`config.mk`:
```
export PLATFORM = asap7
export DESIGN_NAME = res_hex_uart
export DESIGN_NICKNAME = d
export VERILOG_FILES = /design/src/rtl/res_hex_uart.sv
export SDC_FILE = /design/constraint.sdc
export NUM_CORES = 1
export LEC_CHECK = 0
export ABC_CLOCK_PERIOD_IN_PS = 1069
export BUFFER_PORTS_ARGS = -buffer_cell BUFx4_ASAP7_75t_R
export CORE_MARGIN = 2
export CORE_UTILIZATION = 45
export CORNER = TC
export DETAILED_ROUTE_END_ITERATION = 10
export HOLD_SLACK_MARGIN = 2.0
export PLACE_DENSITY_LB_ADDON = 0.05
export SLEW_MARGIN = 20
export SYNTH_ARGS = -nofsm -noshare
export SYNTH_HDL_FRONTEND = slang
export SYNTH_SLANG_ARGS = --single-unit
```
`constraint.sdc`:
```
# times in ps, capacitances in fF
create_clock -name clk_i -period 1069 [get_ports clk_i]
set_input_delay 213.8 -clock clk_i [delete_from_list [all_inputs] [get_ports clk_i]]
set_output_delay 213.8 -clock clk_i [all_outputs]
set_load 1 [all_outputs]
```
`src/rtl/res_hex_uart.sv`:
```
// res_hex_uart: response-stream debug sink. Bytes are queued in a FIFO,
// rendered as two uppercase hex digits plus a space (or CR LF at the end of
// a text line) and shifted out on an 8N1 UART line with no idle gaps.
module res_hex_uart #(
    parameter int CLKS_PER_BIT = 434,
    parameter int FIFO_AW      = 4,
    parameter int LINE_BYTES   = 16
) (
    input  logic               clk_i,
    input  logic               rst_n_i,
    input  logic               in_stb_i,
    input  logic [7:0]         in_data_i,
    output logic               in_ack_o,
    output logic               txd_o,
    output logic               busy_o,
    output logic [FIFO_AW:0]   fifo_level_o
);
    localparam int DEPTH = 2 ** FIFO_AW;
    localparam int CW    = $clog2(CLKS_PER_BIT);
    localparam int LW    = (LINE_BYTES > 1) ? $clog2(LINE_BYTES) : 1;

    typedef enum logic [2:0] {S_IDLE, S_HI, S_LO, S_SEP, S_CR, S_LF} state_t;

    // FIFO
    logic [7:0]         mem_q [DEPTH];
    logic [FIFO_AW-1:0] wr_ptr_q, rd_ptr_q;
    logic [FIFO_AW:0]   level_q;
    logic               push, pop, fifo_empty;
    logic [7:0]         head;

    // formatter
    state_t             state_q;
    logic [7:0]         byte_q;
    logic [LW-1:0]      line_q;
    logic               sent_q;
    logic               line_end;

    // transmitter
    logic               tx_act_q, txd_q;
    logic [3:0]         bit_q;
    logic [CW-1:0]      cnt_q;
    logic [7:0]         sh_q;
    logic               tx_last, tx_free, tx_start;
    logic [7:0]         tx_char;

    function automatic logic [7:0] hex_char(input logic [3:0] n);
        return (n < 4'd10) ? (8'h30 + {4'h0, n}) : (8'h37 + {4'h0, n});
    endfunction

    function automatic logic [7:0] state_char(input state_t s, input logic [7:0] b);
        case (s)
            S_HI:    return hex_char(b[7:4]);
            S_LO:    return hex_char(b[3:0]);
            S_SEP:   return 8'h20;
            S_CR:    return 8'h0D;
            S_LF:    return 8'h0A;
            default: return 8'h00;
        endcase
    endfunction

    // Full test uses the registered level only, so a same-cycle pop never frees a slot.
    assign in_ack_o     = rst_n_i & in_stb_i & (level_q != (FIFO_AW+1)'(DEPTH));
    assign push         = in_ack_o;
    assign fifo_empty   = (level_q == '0);
    assign head         = mem_q[rd_ptr_q];
    assign line_end     = (line_q == LW'(LINE_BYTES - 1));
    assign tx_last      = tx_act_q && (bit_q == 4'd9) && (cnt_q == CW'(CLKS_PER_BIT - 1));
    assign tx_free      = !tx_act_q || tx_last;
    assign txd_o        = txd_q;
    assign fifo_level_o = level_q;
    assign busy_o       = !fifo_empty || (state_q != S_IDLE) || tx_act_q;

    // Hand-off decode: the next char is loaded on the very edge the current stop bit ends.
    always_comb begin
        pop      = 1'b0;
        tx_start = 1'b0;
        tx_char  = 8'h00;
        if (state_q == S_IDLE) begin
            pop = !fifo_empty;
        end else if (!sent_q) begin
            tx_start = tx_free;
            tx_char  = state_char(state_q, byte_q);
        end else if (tx_last) begin
            case (state_q)
                S_HI: begin
                    tx_start = 1'b1;
                    tx_char  = state_char(S_LO, byte_q);
                end
                S_LO: begin
                    tx_start = 1'b1;
                    tx_char  = line_end ? state_char(S_CR, byte_q) : state_char(S_SEP, byte_q);
                end
                S_CR: begin
                    tx_start = 1'b1;
                    tx_char  = state_char(S_LF, byte_q);
                end
                default: begin
                    // separator or LF finished: chain straight into the next byte if one waits
                    pop      = !fifo_empty;
                    tx_start = !fifo_empty;
                    tx_char  = hex_char(head[7:4]);
                end
            endcase
        end
    end

    // FIFO storage; contents need no reset.
    always_ff @(posedge clk_i) begin
        if (push) mem_q[wr_ptr_q] <= in_data_i;
    end

    // FIFO pointers and fill level.
    always_ff @(posedge clk_i or negedge rst_n_i) begin
        if (!rst_n_i) begin
            wr_ptr_q <= '0;
            rd_ptr_q <= '0;
            level_q  <= '0;
        end else begin
            if (push) wr_ptr_q <= wr_ptr_q + 1'b1;
            if (pop)  rd_ptr_q <= rd_ptr_q + 1'b1;
            case ({push, pop})
                2'b10:   level_q <= level_q + 1'b1;
                2'b01:   level_q <= level_q - 1'b1;
                default: level_q <= level_q;
            endcase
        end
    end

    // Formatter FSM: walks HI, LO, then SEP or CR/LF, advancing as each char is handed off.
    always_ff @(posedge clk_i or negedge rst_n_i) begin
        if (!rst_n_i) begin
            state_q <= S_IDLE;
            byte_q  <= '0;
            line_q  <= '0;
            sent_q  <= 1'b0;
        end else begin
            if (state_q == S_IDLE) begin
                if (pop) begin
                    byte_q  <= head;
                    state_q <= S_HI;
                    sent_q  <= 1'b0;
                end
            end else if (!sent_q) begin
                if (tx_start) sent_q <= 1'b1;
            end else if (tx_last) begin
                case (state_q)
                    S_HI: state_q <= S_LO;
                    S_LO: begin
                        if (line_end) begin
                            state_q <= S_CR;
                            line_q  <= '0;
                        end else begin
                            state_q <= S_SEP;
                            line_q  <= line_q + 1'b1;
                        end
                    end
                    S_CR: state_q <= S_LF;
                    default: begin
                        if (pop) begin
                            byte_q  <= head;
                            state_q <= S_HI;
                        end else begin
                            state_q <= S_IDLE;
                            sent_q  <= 1'b0;
                        end
                    end
                endcase
            end
        end
    end

    // 8N1 shifter: start bit, D0..D7 LSB first, stop bit, each CLKS_PER_BIT cycles.
    always_ff @(posedge clk_i or negedge rst_n_i) begin
        if (!rst_n_i) begin
            tx_act_q <= 1'b0;
            txd_q    <= 1'b1;
            bit_q    <= '0;
            cnt_q    <= '0;
            sh_q     <= '0;
        end else if (tx_start) begin
            tx_act_q <= 1'b1;
            txd_q    <= 1'b0;
            bit_q    <= '0;
            cnt_q    <= '0;
            sh_q     <= tx_char;
        end else if (tx_act_q) begin
            if (cnt_q == CW'(CLKS_PER_BIT - 1)) begin
                cnt_q <= '0;
                if (bit_q == 4'd9) begin
                    tx_act_q <= 1'b0;
                end else begin
                    bit_q <= bit_q + 4'd1;
                    if (bit_q < 4'd8) begin
                        txd_q <= sh_q[0];
                        sh_q  <= {1'b0, sh_q[7:1]};
                    end else begin
                        txd_q <= 1'b1;
                    end
                end
            end else begin
                cnt_q <= cnt_q + 1'b1;
            end
        end
    end
endmodule

```
==> results of run 1 <==
==> kinds of logic (layout without fill, tap and decap cells) <==
kind of cell               after synthesis  after routing
xor gates and xnor gates                24             24
buffers and inverters                  161            147
adders and majority gates                1              1
and+or+nand+nor                        375            375
AOI/OAI and AO/OA                      298            298
other                                    1             51
DFF                                    179            179
==> metal layers <==
layer / vias to the layer above / wire length, um / GRT usage
M7: - / 0 / 0
M6: 0 / 0 / 0
M5: 0 / 27 / 0.0117
M4: 30 / 141 / 0.0185
M3: 267 / 1350 / 0.147
M2: 5018 / 1190 / 0.170
M1: 3504 / - / -
==> cell type report <==
| type | instances | area, sq um |
|---|---|---|
| clock buffer | 20 | 4.04 |
| clock inverter | 11 | 2.07 |
| fill | 1598 | 149 |
| inverter | 94 | 4.23 |
| multi-input combinational | 698 | 68.5 |
| sequential | 179 | 56.7 |
| tap | 126 | 3.67 |
| tie | 51 | 2.23 |
| timing repair buffer | 22 | 2.30 |
==> layout by cell type (no fill, tap or decap), drive strengths merged <==
cell type  count
BUF           42
FA             1
NAND2         68
AO21         177
AOI21          9
AOI211         1
AO32           4
OR5            2
CKINVDC        5
NOR2         136
AO31           2
OR3           44
AO22           9
OA22           1
XNOR2         19
AO221          5
AND3          42
OR2           15
OA33           4
NAND3          2
XOR2           5
AND5           7
AND4           8
AOI22          1
TIEHI         51
INV          100
AOI221         2
AND2          39
DFFASRHQN     51
NOR3           3
OAI21          8
OA21          21
DFFHQN       128
OR4            9
OAI22          1
OA211         53
==> power by group through the flow <==
stage / clock network [uW] / logic [uW] / registers, uW
finish: 165 / 230 / 389
global route: 172 / 244 / 394
CTS: 167 / 231 / 390
detailed placement: 0 / 230 / 396
global placement: 0 / 228 / 397
floorplan: 0 / 214 / 388
==> metrics by stage <==
| step | hold WS [ps] | util |
|---|---|---|
| 3_5_place_dp | 57.3 | 0.469 |
| 4_1_cts | 56.8 | 0.490 |
| 3_3_place_gp | 57.2 | 0.469 |
| 5_1_grt | 58.2 | 0.490 |
| 6_report | 56.4 | 0.490 |
| 2_1_floorplan | 54.2 | - |
==> flip-flops by register name, indices dropped and copies added, names as in the netlist <==
register and flops:
bit_q 4, byte_q 8, cnt_q 9, fifo_level_o 5
line_q 4, mem_q 128, rd_ptr_q 4, sent_q 1
sh_q 7, state_q 3, tx_act_q 1, txd_o 1
wr_ptr_q 4
==> final timing paths <==
check | start | end | slack, ps | cells past startpoint
max reg2reg | rd_ptr_q[0]$_DFFE_PN0P_ | sh_q[0]$_DFFE_PN0P_ | 580 | 10
max in group asynchronous | rst_n_i | txd_o$_DFFE_PN1P_ | 848 | 1
max | rst_n_i | in_ack_o | 437 | 5
min in group asynchronous | rst_n_i | fifo_level_o[1]$_DFFE_PN0P_ | 147 | 1
min | sh_q[6]$_DFFE_PN0P_ | sh_q[6]$_DFFE_PN0P_ | 56 | 1
min reg2reg | sh_q[6]$_DFFE_PN0P_ | sh_q[6]$_DFFE_PN0P_ | 56 | 1
==> worst max-delay path, cell delays in order <==
cell     delay (ps)
BUFx4            54
NAND2x1          33
AO21x1           37
INVx2            32
BUFx4            38
==> summary.txt, run 1 <==
Timing
  • Final Setup Violations: 0
  • Slew headroom: 0.367
  • RSZ-0062 raised after global routing: false
  • Setup_tns: 0 ps
  • Final-report max-slew violation count: 0
  • Max Freq: 1.58 GHz
  • Hold Vio Cnt, Final: 0
  • Final min period: 632 ps
  • Worst-margin pin slew: 203 ps
  • Final setup margin: 437 ps
  • Final period util: 0.591
  • Clock Skews: 8.44 ps

Final layout
  • Share of cells above drive strength 1: 0.205
  • Number of diodes: 0
  • Post-route cell area: 144 sq um
  • Final std cells w/o fill: 1,201
  • Fin nets: 1,075
  • Area Growth Syn to Fin: 6.62%

Synthesis
  • Cell count after synthesis: 1,039
  • Main combinational cell family by area after synthesis: simple AND/OR/NAND/NOR gates
  • Mean area per synthesized cell: 0.130 sq um
  • Compound-Gate Fraction of Synth Area: 0.225
  • Adder-cell share of the synthesized area: 0.00151
  • FF+latch count, synth: 179
  • Most common cell in the synthesized netlist: AO21x1
  • Async SR Flop Fraction: 0.285
  • Share of the synthesized area in the top cell type: 0.277
  • Unique cell type count in the Yosys netlist: 48
  • Synthesized area: 135 sq um
  • Register area share after synthesis: 0.420
  • Post-synthesis xor/xnor area fraction: 0.0292
  • Post-synth top area cell: DFFHQNx1
  • Synth cell count leaders: AO21x1, NOR2x1, DFFHQNx1
  • Simple-gate area share of the yosys netlist: 0.253
  • Area contributors post-synth: DFFHQNx1, DFFASRHQNx1, AO21x1
  • Post-synth top flop: DFFHQNx1
  • Warnings, synthesis: 1

Placement
  • Placed cell area: 138 sq um
  • RePlAce Congestion: 0.543
  • DP HPWL: 1820 um
  • Placed cells: 1,170
  • Pre-CTS WS: 435 ps
  • IO buf count: 18

Clocking
  • Hold buffers post-CTS: 0
  • Clock Path Buffers: 2
  • Htree depth: 4
  • Clk pin slew, worst setup/hold paths: 17 ps
  • CTS tree: done
  • CTS sink cnt: 179
  • Post-cts sizing count: 0
  • Postcts setup bufs: 0
  • CTS root buf: BUFx4
  • Clock latency on the worst-skew pair: 89 ps
  • TritonCTS Buffers: 17

Die
  • Top Ports: 19
  • Chip width: 21.3 um
  • Core ar.: 293 sq um
  • Die Y: 21.3 um
  • Die area: 454 sq um
  • Initial Utilization: 0.460
  • FP Rows: 63

Pwr
  • Leakage Power: 0.118 uW
  • Peak supply drop: 1.53 mV
  • Sw power: 235 uW
  • Switching part of the total: 0.300
  • Pwr/cell area: 5460 nW/um^2
  • Clock Power Share: 0.210
  • Sequential Power Share: 0.496
  • Pint: 549 uW
  • Design Power: 785 uW
  • Gate power share: 0.293

Setup path
  • Critical path type: input port to primary output
  • Critical Path RT: 855 ps
  • CP Launch Type: input port
  • Critical path arrival: 418 ps
  • Crit path max fanout: 52
  • Critical Path End Type: primary output

Route
  • 1st-iter DRT viols: 255
  • Vias: 8,819
  • WL per Instance: 2.25 um
  • Post-route DRC violation count: 0
  • Antenna-violating nets left: 0
  • Drt pass-1 iters: 4
  • Vias per Instance: 7.34
  • Final WL: 2700 um

Flow run
  • Max-cap violations: 0

Run status
  • Status: completed

Global route
  • Number of global-route vias before repair: 7,838
  • First-pass GRT wire length: 4170 um
  • GR Util All Layers: 0.0717
  • Largest net degree at the start of global routing: 77
  • Total congestion overflow: 0

Min path
  • Hold Crit Class: flip-flop to flip-flop
Note: power is estimated with default switching activity, not from simulation.
==> run 2, diff against run 1 <==
--- a/config.mk
+++ b/config.mk
@@ -5,7 +5,7 @@
 export SDC_FILE = /design/constraint.sdc
 export NUM_CORES = 1
 export LEC_CHECK = 0
-export ABC_CLOCK_PERIOD_IN_PS = 1069
+export ABC_CLOCK_PERIOD_IN_PS = 630
 export BUFFER_PORTS_ARGS = -buffer_cell BUFx4_ASAP7_75t_R
 export CORE_MARGIN = 2
 export CORE_UTILIZATION = 45
==> constraint.sdc (replaced) <==
# times in ps, capacitances in fF
create_clock -name clk_i -period 630 [get_ports clk_i]
set_input_delay 126 -clock clk_i [delete_from_list [all_inputs] [get_ports clk_i]]
set_output_delay 126 -clock clk_i [all_outputs]
set_load 1 [all_outputs]
==> run 2 against run 1 <==
Effect of this change:
- wire length increased by 3.6%
- clock skew decreased by 1.5 ps
- critical path type is now flip-flop to primary output
- first-iteration DRC count decreased by 1.2%
- via count increased by 0.91%
- register-to-register slack got worse by 410 ps
- largest cell class unchanged
- critical endpoint is now busy_o
==> summary.txt, run 2 (same netlist as run 1, synthesis figures left out) <==
Clocking
  • CTS root buf: BUFx4 (unchanged)
  • Clock latency on the worst-skew pair: 88 ps (was 89 ps)
  • Postcts setup bufs: 0 (unchanged)
  • TritonCTS Buffers: 17 (unchanged)
  • CTS tree: done (unchanged)
  • Clock Path Buffers: 2 (unchanged)
  • CTS sink cnt: 179 (unchanged)
  • Clk pin slew, worst setup/hold paths: 18 ps (was 17 ps)
  • Htree depth: 4 (unchanged)
  • Hold buffers post-CTS: 0 (unchanged)
  • Post-cts sizing count: 0 (unchanged)

Final layout
  • Fin nets: 1,079 (was 1,075)
  • Commonest non-fill, non-tap cell in the layout: AO21x1 (unchanged)
  • Area Growth Syn to Fin: 6.94% (was 6.62%)
  • Max reg flops: 128 (unchanged)
  • Top reg by flops: mem_q (unchanged)
  • Most frequent cells in the layout: AO21x1, NOR2x1, DFFHQNx1, INVx1, NAND2x1 (unchanged)
  • Largest regs: mem_q x128, cnt_q x9, byte_q x8 (unchanged)
  • Share of cells above drive strength 1: 0.208 (was 0.205)
  • Number of diodes: 0 (unchanged)
  • Final core occ: 0.492 (was 0.490)

Route
  • Final WL: 2800 um (was 2700 um)
  • M2 WL: 1170 um (was 1190 um)
  • WL M4: 135 um (was 141 um)
  • Vias per Instance: 7.38 (was 7.34)
  • 1st-iter DRT viols: 252 (was 255)
  • M3 wire length: 1460 um (was 1350 um)
  • WL per Instance: 2.32 um (was 2.25 um)
  • Post-route DRC violation count: 0 (unchanged)
  • Antenna-violating nets left: 0 (unchanged)
  • Drt pass-1 iters: 3 (was 4)
  • Vias: 8,899 (was 8,819)

Timing
  • Slew headroom: 0.264 (was 0.367)
  • RSZ-0062 raised after global routing: false (unchanged)
  • Setup_tns: 0 ps (unchanged)
  • Final-report max-slew violation count: 0 (unchanged)
  • Final min period: 462 ps
  • Hold Vio Cnt, Final: 0 (unchanged)
  • Final period util: 0.734
  • Worst-margin pin slew: 235 ps (was 203 ps)
  • Max Freq: 2.16 GHz
  • Final Setup Violations: 0 (unchanged)
  • Clock Skews: 6.90 ps (was 8.44 ps)

Placement
  • IO buf count: 18 (unchanged)
  • RePlAce Congestion: 0.551 (was 0.543)
  • DP HPWL: 1920 um (was 1820 um)

Global route
  • Largest net degree at the start of global routing: 76 (was 77)
  • Number of global-route vias before repair: 7,857 (was 7,838)
  • Total congestion overflow: 0 (unchanged)
  • GR Util All Layers: 0.0737 (was 0.0717)
  • First-pass GRT wire length: 4260 um (was 4170 um)

Setup path
  • CP top delay family: simple AND/OR/NAND/NOR gates (was buffers and inverters)
  • Critical Path RT: 504 ps (was 855 ps)
  • Slowest cell on crit path: DFFASRHQNx1 (was BUFx4)
  • CP Depth: 4 (was 5)
  • Critical path type: flip-flop to primary output (was input port to primary output)
  • Worst stage delay on the critical path: 96 ps (was 54 ps)
  • Crit path max fanout: 14 (was 52)
  • Buf/Inv on CP: 2 (was 3)
  • R2R cell count: 8 (was 10)
  • CP Launch Type: flip-flop (was input port)
  • Critical path arrival: 336 ps (was 418 ps)
  • Crit path cell chain: INVx3 > OR3x2 > OR3x1 > BUFx4 (was BUFx4 > NAND2x1 > AO21x1 > INVx2 > BUFx4)
  • Critical Path End Type: primary output (unchanged)

Min path
  • Hold Crit Class: flip-flop to flip-flop (unchanged)
  • Hold Path Cell Cnt: 1 (unchanged)

Die
  • Chip width: 21.3 um (unchanged)
  • Die Y: 21.3 um (unchanged)
  • Die area: 454 sq um (unchanged)
  • Top Ports: 19 (unchanged)
  • Core ar.: 293 sq um (unchanged)
  • Initial Utilization: 0.460 (unchanged)
  • FP Rows: 63 (unchanged)

Pwr
  • Peak supply drop: 2.72 mV (was 1.53 mV)
  • Leakage Power: 0.119 uW (was 0.118 uW)
  • Design Power: 1360 uW (was 785 uW)
  • Pwr/cell area: 9430 nW/um^2 (was 5460 nW/um^2)

Flow run
  • Max-cap violations: 0 (unchanged)

Run status
  • Status: completed (unchanged)
==> run 2: changes by cell type in the layout (fill, tap and decap cells not counted) <==
cell and delta:
CKINVDCx5p33 -4, CKINVDCx6p67 +2, BUFx2 +1, BUFx3 +4
BUFx10 +3, INVx3 -2, BUFx4f -1, INVx6 +2
==> run 2: where the power goes <==
part           total, uW  switching, uW  leakage, uW  internal, uW
logic                397            162       0.0731           235
registers            662            107       0.0382           555
clock network        299            139      0.00810           161
total               1360            408        0.119           950
==> run 2: area by class of cell <==
cell class                 count  area, sq um
sequential                   179         56.7
clock buffer                  23         4.61
timing repair buffer          26         2.65
tie                           51         2.23
clock inverter                 9         1.57
tap                          126         3.67
inverter                      94         4.23
fill                        1534          149
multi-input combinational    698         68.5
==> run 2: final timing paths <==
kind | start | to | slack [ps]
max in group asynchronous | rst_n_i | txd_o$_DFFE_PN1P_ | 462
max | state_q[0]$_DFFE_PN0P_ | busy_o | 168
min reg2reg | sh_q[6]$_DFFE_PN0P_ | sh_q[6]$_DFFE_PN0P_ | 57
min | sh_q[6]$_DFFE_PN0P_ | sh_q[6]$_DFFE_PN0P_ | 57
min in group asynchronous | rst_n_i | line_q[3]$_DFFE_PN0P_ | 86
max reg2reg | rd_ptr_q[0]$_DFFE_PN0P_ | sh_q[0]$_DFFE_PN0P_ | 172
==> run 2: layer usage <==
layer | share of wire | vias to the layer above | GRT usage
M2 | 0.42 | 5044 | 0.168
M6 | 0 | 0 | 0
M4 | 0.048 | 33 | 0.0169
M1 | - | 3513 | -
M5 | 0.010 | 0 | 0.0122
M3 | 0.52 | 309 | 0.159
M7 | 0 | - | 0
==> run 2: per-stage QoR <==
stage | hold WS (ps) | setup slack (ps) | area, sq um | instances
final | 57.0 | 168 | 144 | 1206
after CTS | 57.1 | 164 | 144 | 1206
after detailed placement | 57.5 | 188 | 138 | 1174
after floorplan | 54.2 | 235 | 137 | 1089
after global placement | 56.8 | 184 | 138 | 1172
after global routing | 58.2 | 154 | 144 | 1206
==> run 3, diff against run 2 <==
--- a/config.mk
+++ b/config.mk
@@ -5,7 +5,7 @@
 export SDC_FILE = /design/constraint.sdc
 export NUM_CORES = 1
 export LEC_CHECK = 0
-export ABC_CLOCK_PERIOD_IN_PS = 630
+export ABC_CLOCK_PERIOD_IN_PS = 476
 export BUFFER_PORTS_ARGS = -buffer_cell BUFx4_ASAP7_75t_R
 export CORE_MARGIN = 2
 export CORE_UTILIZATION = 45
==> constraint.sdc (replaced) <==
# times in ps, capacitances in fF
create_clock -name clk_i -period 476 [get_ports clk_i]
set_input_delay 95.2 -clock clk_i [delete_from_list [all_inputs] [get_ports clk_i]]
set_output_delay 95.2 -clock clk_i [all_outputs]
set_load 1 [all_outputs]
==> run 3 against run 2 <==
Effect of this change:
- sequential share of layout area decreased by 0.49 points
- setup slack got worse by 130 ps
- utilization is 0.63 points higher
- flip-flop and latch count unchanged
- highest routed layer unchanged
- total power is 33% higher
- register-to-register slack got worse by 130 ps
- via count shrank 1.0%
- global-route usage is essentially flat
==> summary.txt, run 3 (same netlist as run 1, synthesis figures left out) <==
Global route
  • First-pass GRT wire length: 4300 um (was 4260 um)
  • Number of global-route vias before repair: 7,905 (was 7,857)
  • Total congestion overflow: 0 (unchanged)
  • Largest net degree at the start of global routing: 76 (unchanged)
  • GR Util All Layers: 0.0741 (was 0.0737)

Route
  • WL M4: 159 um (was 135 um)
  • M3 wire length: 1420 um (was 1460 um)
  • 1st-iter DRT viols: 253 (was 252)
  • M2 WL: 1200 um (was 1170 um)
  • Antenna-violating nets left: 0 (unchanged)
  • Drt pass-1 iters: 4 (was 3)
  • Vias per Instance: 7.25 (was 7.38)
  • Post-route DRC violation count: 0 (unchanged)
  • Vias: 8,806 (was 8,899)
  • WL per Instance: 2.30 um (was 2.32 um)
  • Final WL: 2800 um (unchanged)

Final layout
  • Layout filler cell count: 1,577 (was 1,534)
  • Top reg by flops: mem_q (unchanged)
  • Commonest non-fill, non-tap cell in the layout: AO21x1 (unchanged)
  • Fin nets: 1,088 (was 1,079)
  • Max reg flops: 128 (unchanged)
  • Area Growth Syn to Fin: 8.30% (was 6.94%)
  • Number of diodes: 0 (unchanged)
  • Post-route cell area: 146 sq um (was 144 sq um)
  • Share of cells above drive strength 1: 0.215 (was 0.208)
  • Largest regs: mem_q x128, cnt_q x9, byte_q x8 (unchanged)
  • Most frequent cells in the layout: AO21x1, NOR2x1, DFFHQNx1, INVx1, NAND2x1 (unchanged)
  • Final core occ: 0.498 (was 0.492)

Setup path
  • Crit path max fanout: 13 (was 14)
  • CP Launch Type: flip-flop (unchanged)
  • Worst stage delay on the critical path: 96 ps (about the same)
  • Critical Path RT: 381 ps (was 504 ps)
  • Critical path arrival: 343 ps (was 336 ps)
  • Critical path type: flip-flop to primary output (unchanged)
  • Slowest cell on crit path: DFFASRHQNx1 (unchanged)
  • Crit path cell chain: INVx3 > OR3x2 > BUFx3 > OR3x1 > BUFx4 (was INVx3 > OR3x2 > OR3x1 > BUFx4)
  • Critical Path End Type: primary output (unchanged)

Die
  • Top Ports: 19 (unchanged)
  • Initial Utilization: 0.460 (unchanged)
  • Chip width: 21.3 um (unchanged)
  • FP Rows: 63 (unchanged)
  • Die area: 454 sq um (unchanged)
  • Core ar.: 293 sq um (unchanged)
  • Die Y: 21.3 um (unchanged)

Timing
  • Final Setup Violations: 0 (unchanged)
  • RSZ-0062 raised after global routing: false (unchanged)
  • Hold Vio Cnt, Final: 0 (unchanged)
  • Final min period: 439 ps
  • Min Hold Slack: 50.3 ps (was 57.0 ps)
  • Final setup margin: 37.5 ps (was 168 ps)
  • Max Freq: 2.28 GHz
  • Setup_tns: 0 ps (unchanged)
  • Clock Skews: 7.27 ps (was 6.90 ps)
  • Worst-margin pin slew: 177 ps (was 235 ps)
  • Final-report max-slew violation count: 0 (unchanged)
  • Final period util: 0.921
  • Slew headroom: 0.446 (was 0.264)

Run status
  • Status: completed (unchanged)

Clocking
  • Post-cts sizing count: 0 (unchanged)
  • CTS sink cnt: 179 (unchanged)
  • Htree depth: 4 (unchanged)
  • CTS root buf: BUFx4 (unchanged)
  • TritonCTS Buffers: 17 (unchanged)
  • Hold buffers post-CTS: 0 (unchanged)
  • Clock Path Buffers: 2 (unchanged)
  • Clk pin slew, worst setup/hold paths: 18 ps (about the same)
  • Clock latency on the worst-skew pair: 89 ps (was 88 ps)
  • CTS tree: done (unchanged)
  • Postcts setup bufs: 0 (unchanged)

Placement
  • Placed cell area: 139 sq um (was 138 sq um)
  • Pre-CTS WS: 73.0 ps (was 188 ps)
  • IO buf count: 18 (unchanged)
  • RePlAce Congestion: 0.539 (was 0.551)
  • DP HPWL: 1900 um (was 1920 um)

Pwr
  • Peak supply drop: 3.44 mV (was 2.72 mV)
  • Leakage Power: 0.122 uW (was 0.119 uW)
  • Pwr/cell area: 12,400 nW/um^2 (was 9430 nW/um^2)

Flow run
  • Max-cap violations: 0 (unchanged)

Min path
  • Hold Crit Class: input port to asynchronous set/reset pin (was flip-flop to flip-flop)
==> run 3: cell types whose count changed in the layout (fill, tap and decap cells not counted), sizes merged <==
cell	previous run	this run
BUF	49	55
INV	100	99
CKINVDC	3	7
==> run 3: worst paths after layout <==
check	startpoint	end	slack [ps]	depth (start not counted)
max	state_q[0]$_DFFE_PN0P_	busy_o	37	5
min	rst_n_i	fifo_level_o[3]$_DFFE_PN0P_	50	2
max reg2reg	rd_ptr_q[0]$_DFFE_PN0P_	sh_q[5]$_DFFE_PN0P_	45	8
min reg2reg	sh_q[6]$_DFFE_PN0P_	sh_q[6]$_DFFE_PN0P_	56	1
max in group asynchronous	rst_n_i	txd_o$_DFFE_PN1P_	336	2
min in group clk_i	in_data_i[1]	mem_q[6][1]$_DFFE_PP_	51	2
==> run 3: worst max-delay path, delay by kind of cell (launching register included) <==
| family | cells | cell delay [ps] |
|---|---|---|
| simple gates | 2 | 77 |
| buf+inv | 3 | 82 |
| flops | 1 | 96 |
==> run 3: final cells by class <==
class	count	area, sq um	area share
tap	126	3.67	0.0252
inverter	94	4.23	0.0290
clock buffer	20	4.36	0.0299
tie	51	2.23	0.0153
sequential	179	56.7	0.388
multi-input combinational	698	68.5	0.469
clock inverter	12	2.81	0.0193
timing repair buffer	35	3.50	0.0240
==> run 3: per-stage QoR <==
step	power (uW)	cells
floorplan	1350	1089
global placement	1410	1183
detailed placement	1410	1183
CTS	1820	1215
global route	1870	1215
finish	1810	1215
==> run 3: power by group <==
group / total, uW / internal, uW / leakage [uW] / switching [uW]
combinational: 524 / 312 / 0.0751 / 212
sequential: 876 / 734 / 0.0382 / 142
clock: 411 / 212 / 0.00852 / 199
total: 1810 / 1260 / 0.122 / 553
==> run 3: routing by layer <==
metal / global-route usage / vias to the layer above / share of wire
M7: 0 / - / 0
M6: 0 / 0 / 0
M5: 0.0104 / 0 / 0.0089
M4: 0.0182 / 24 / 0.057
M3: 0.154 / 311 / 0.51
M2: 0.176 / 4941 / 0.43
M1: - / 3530 / -
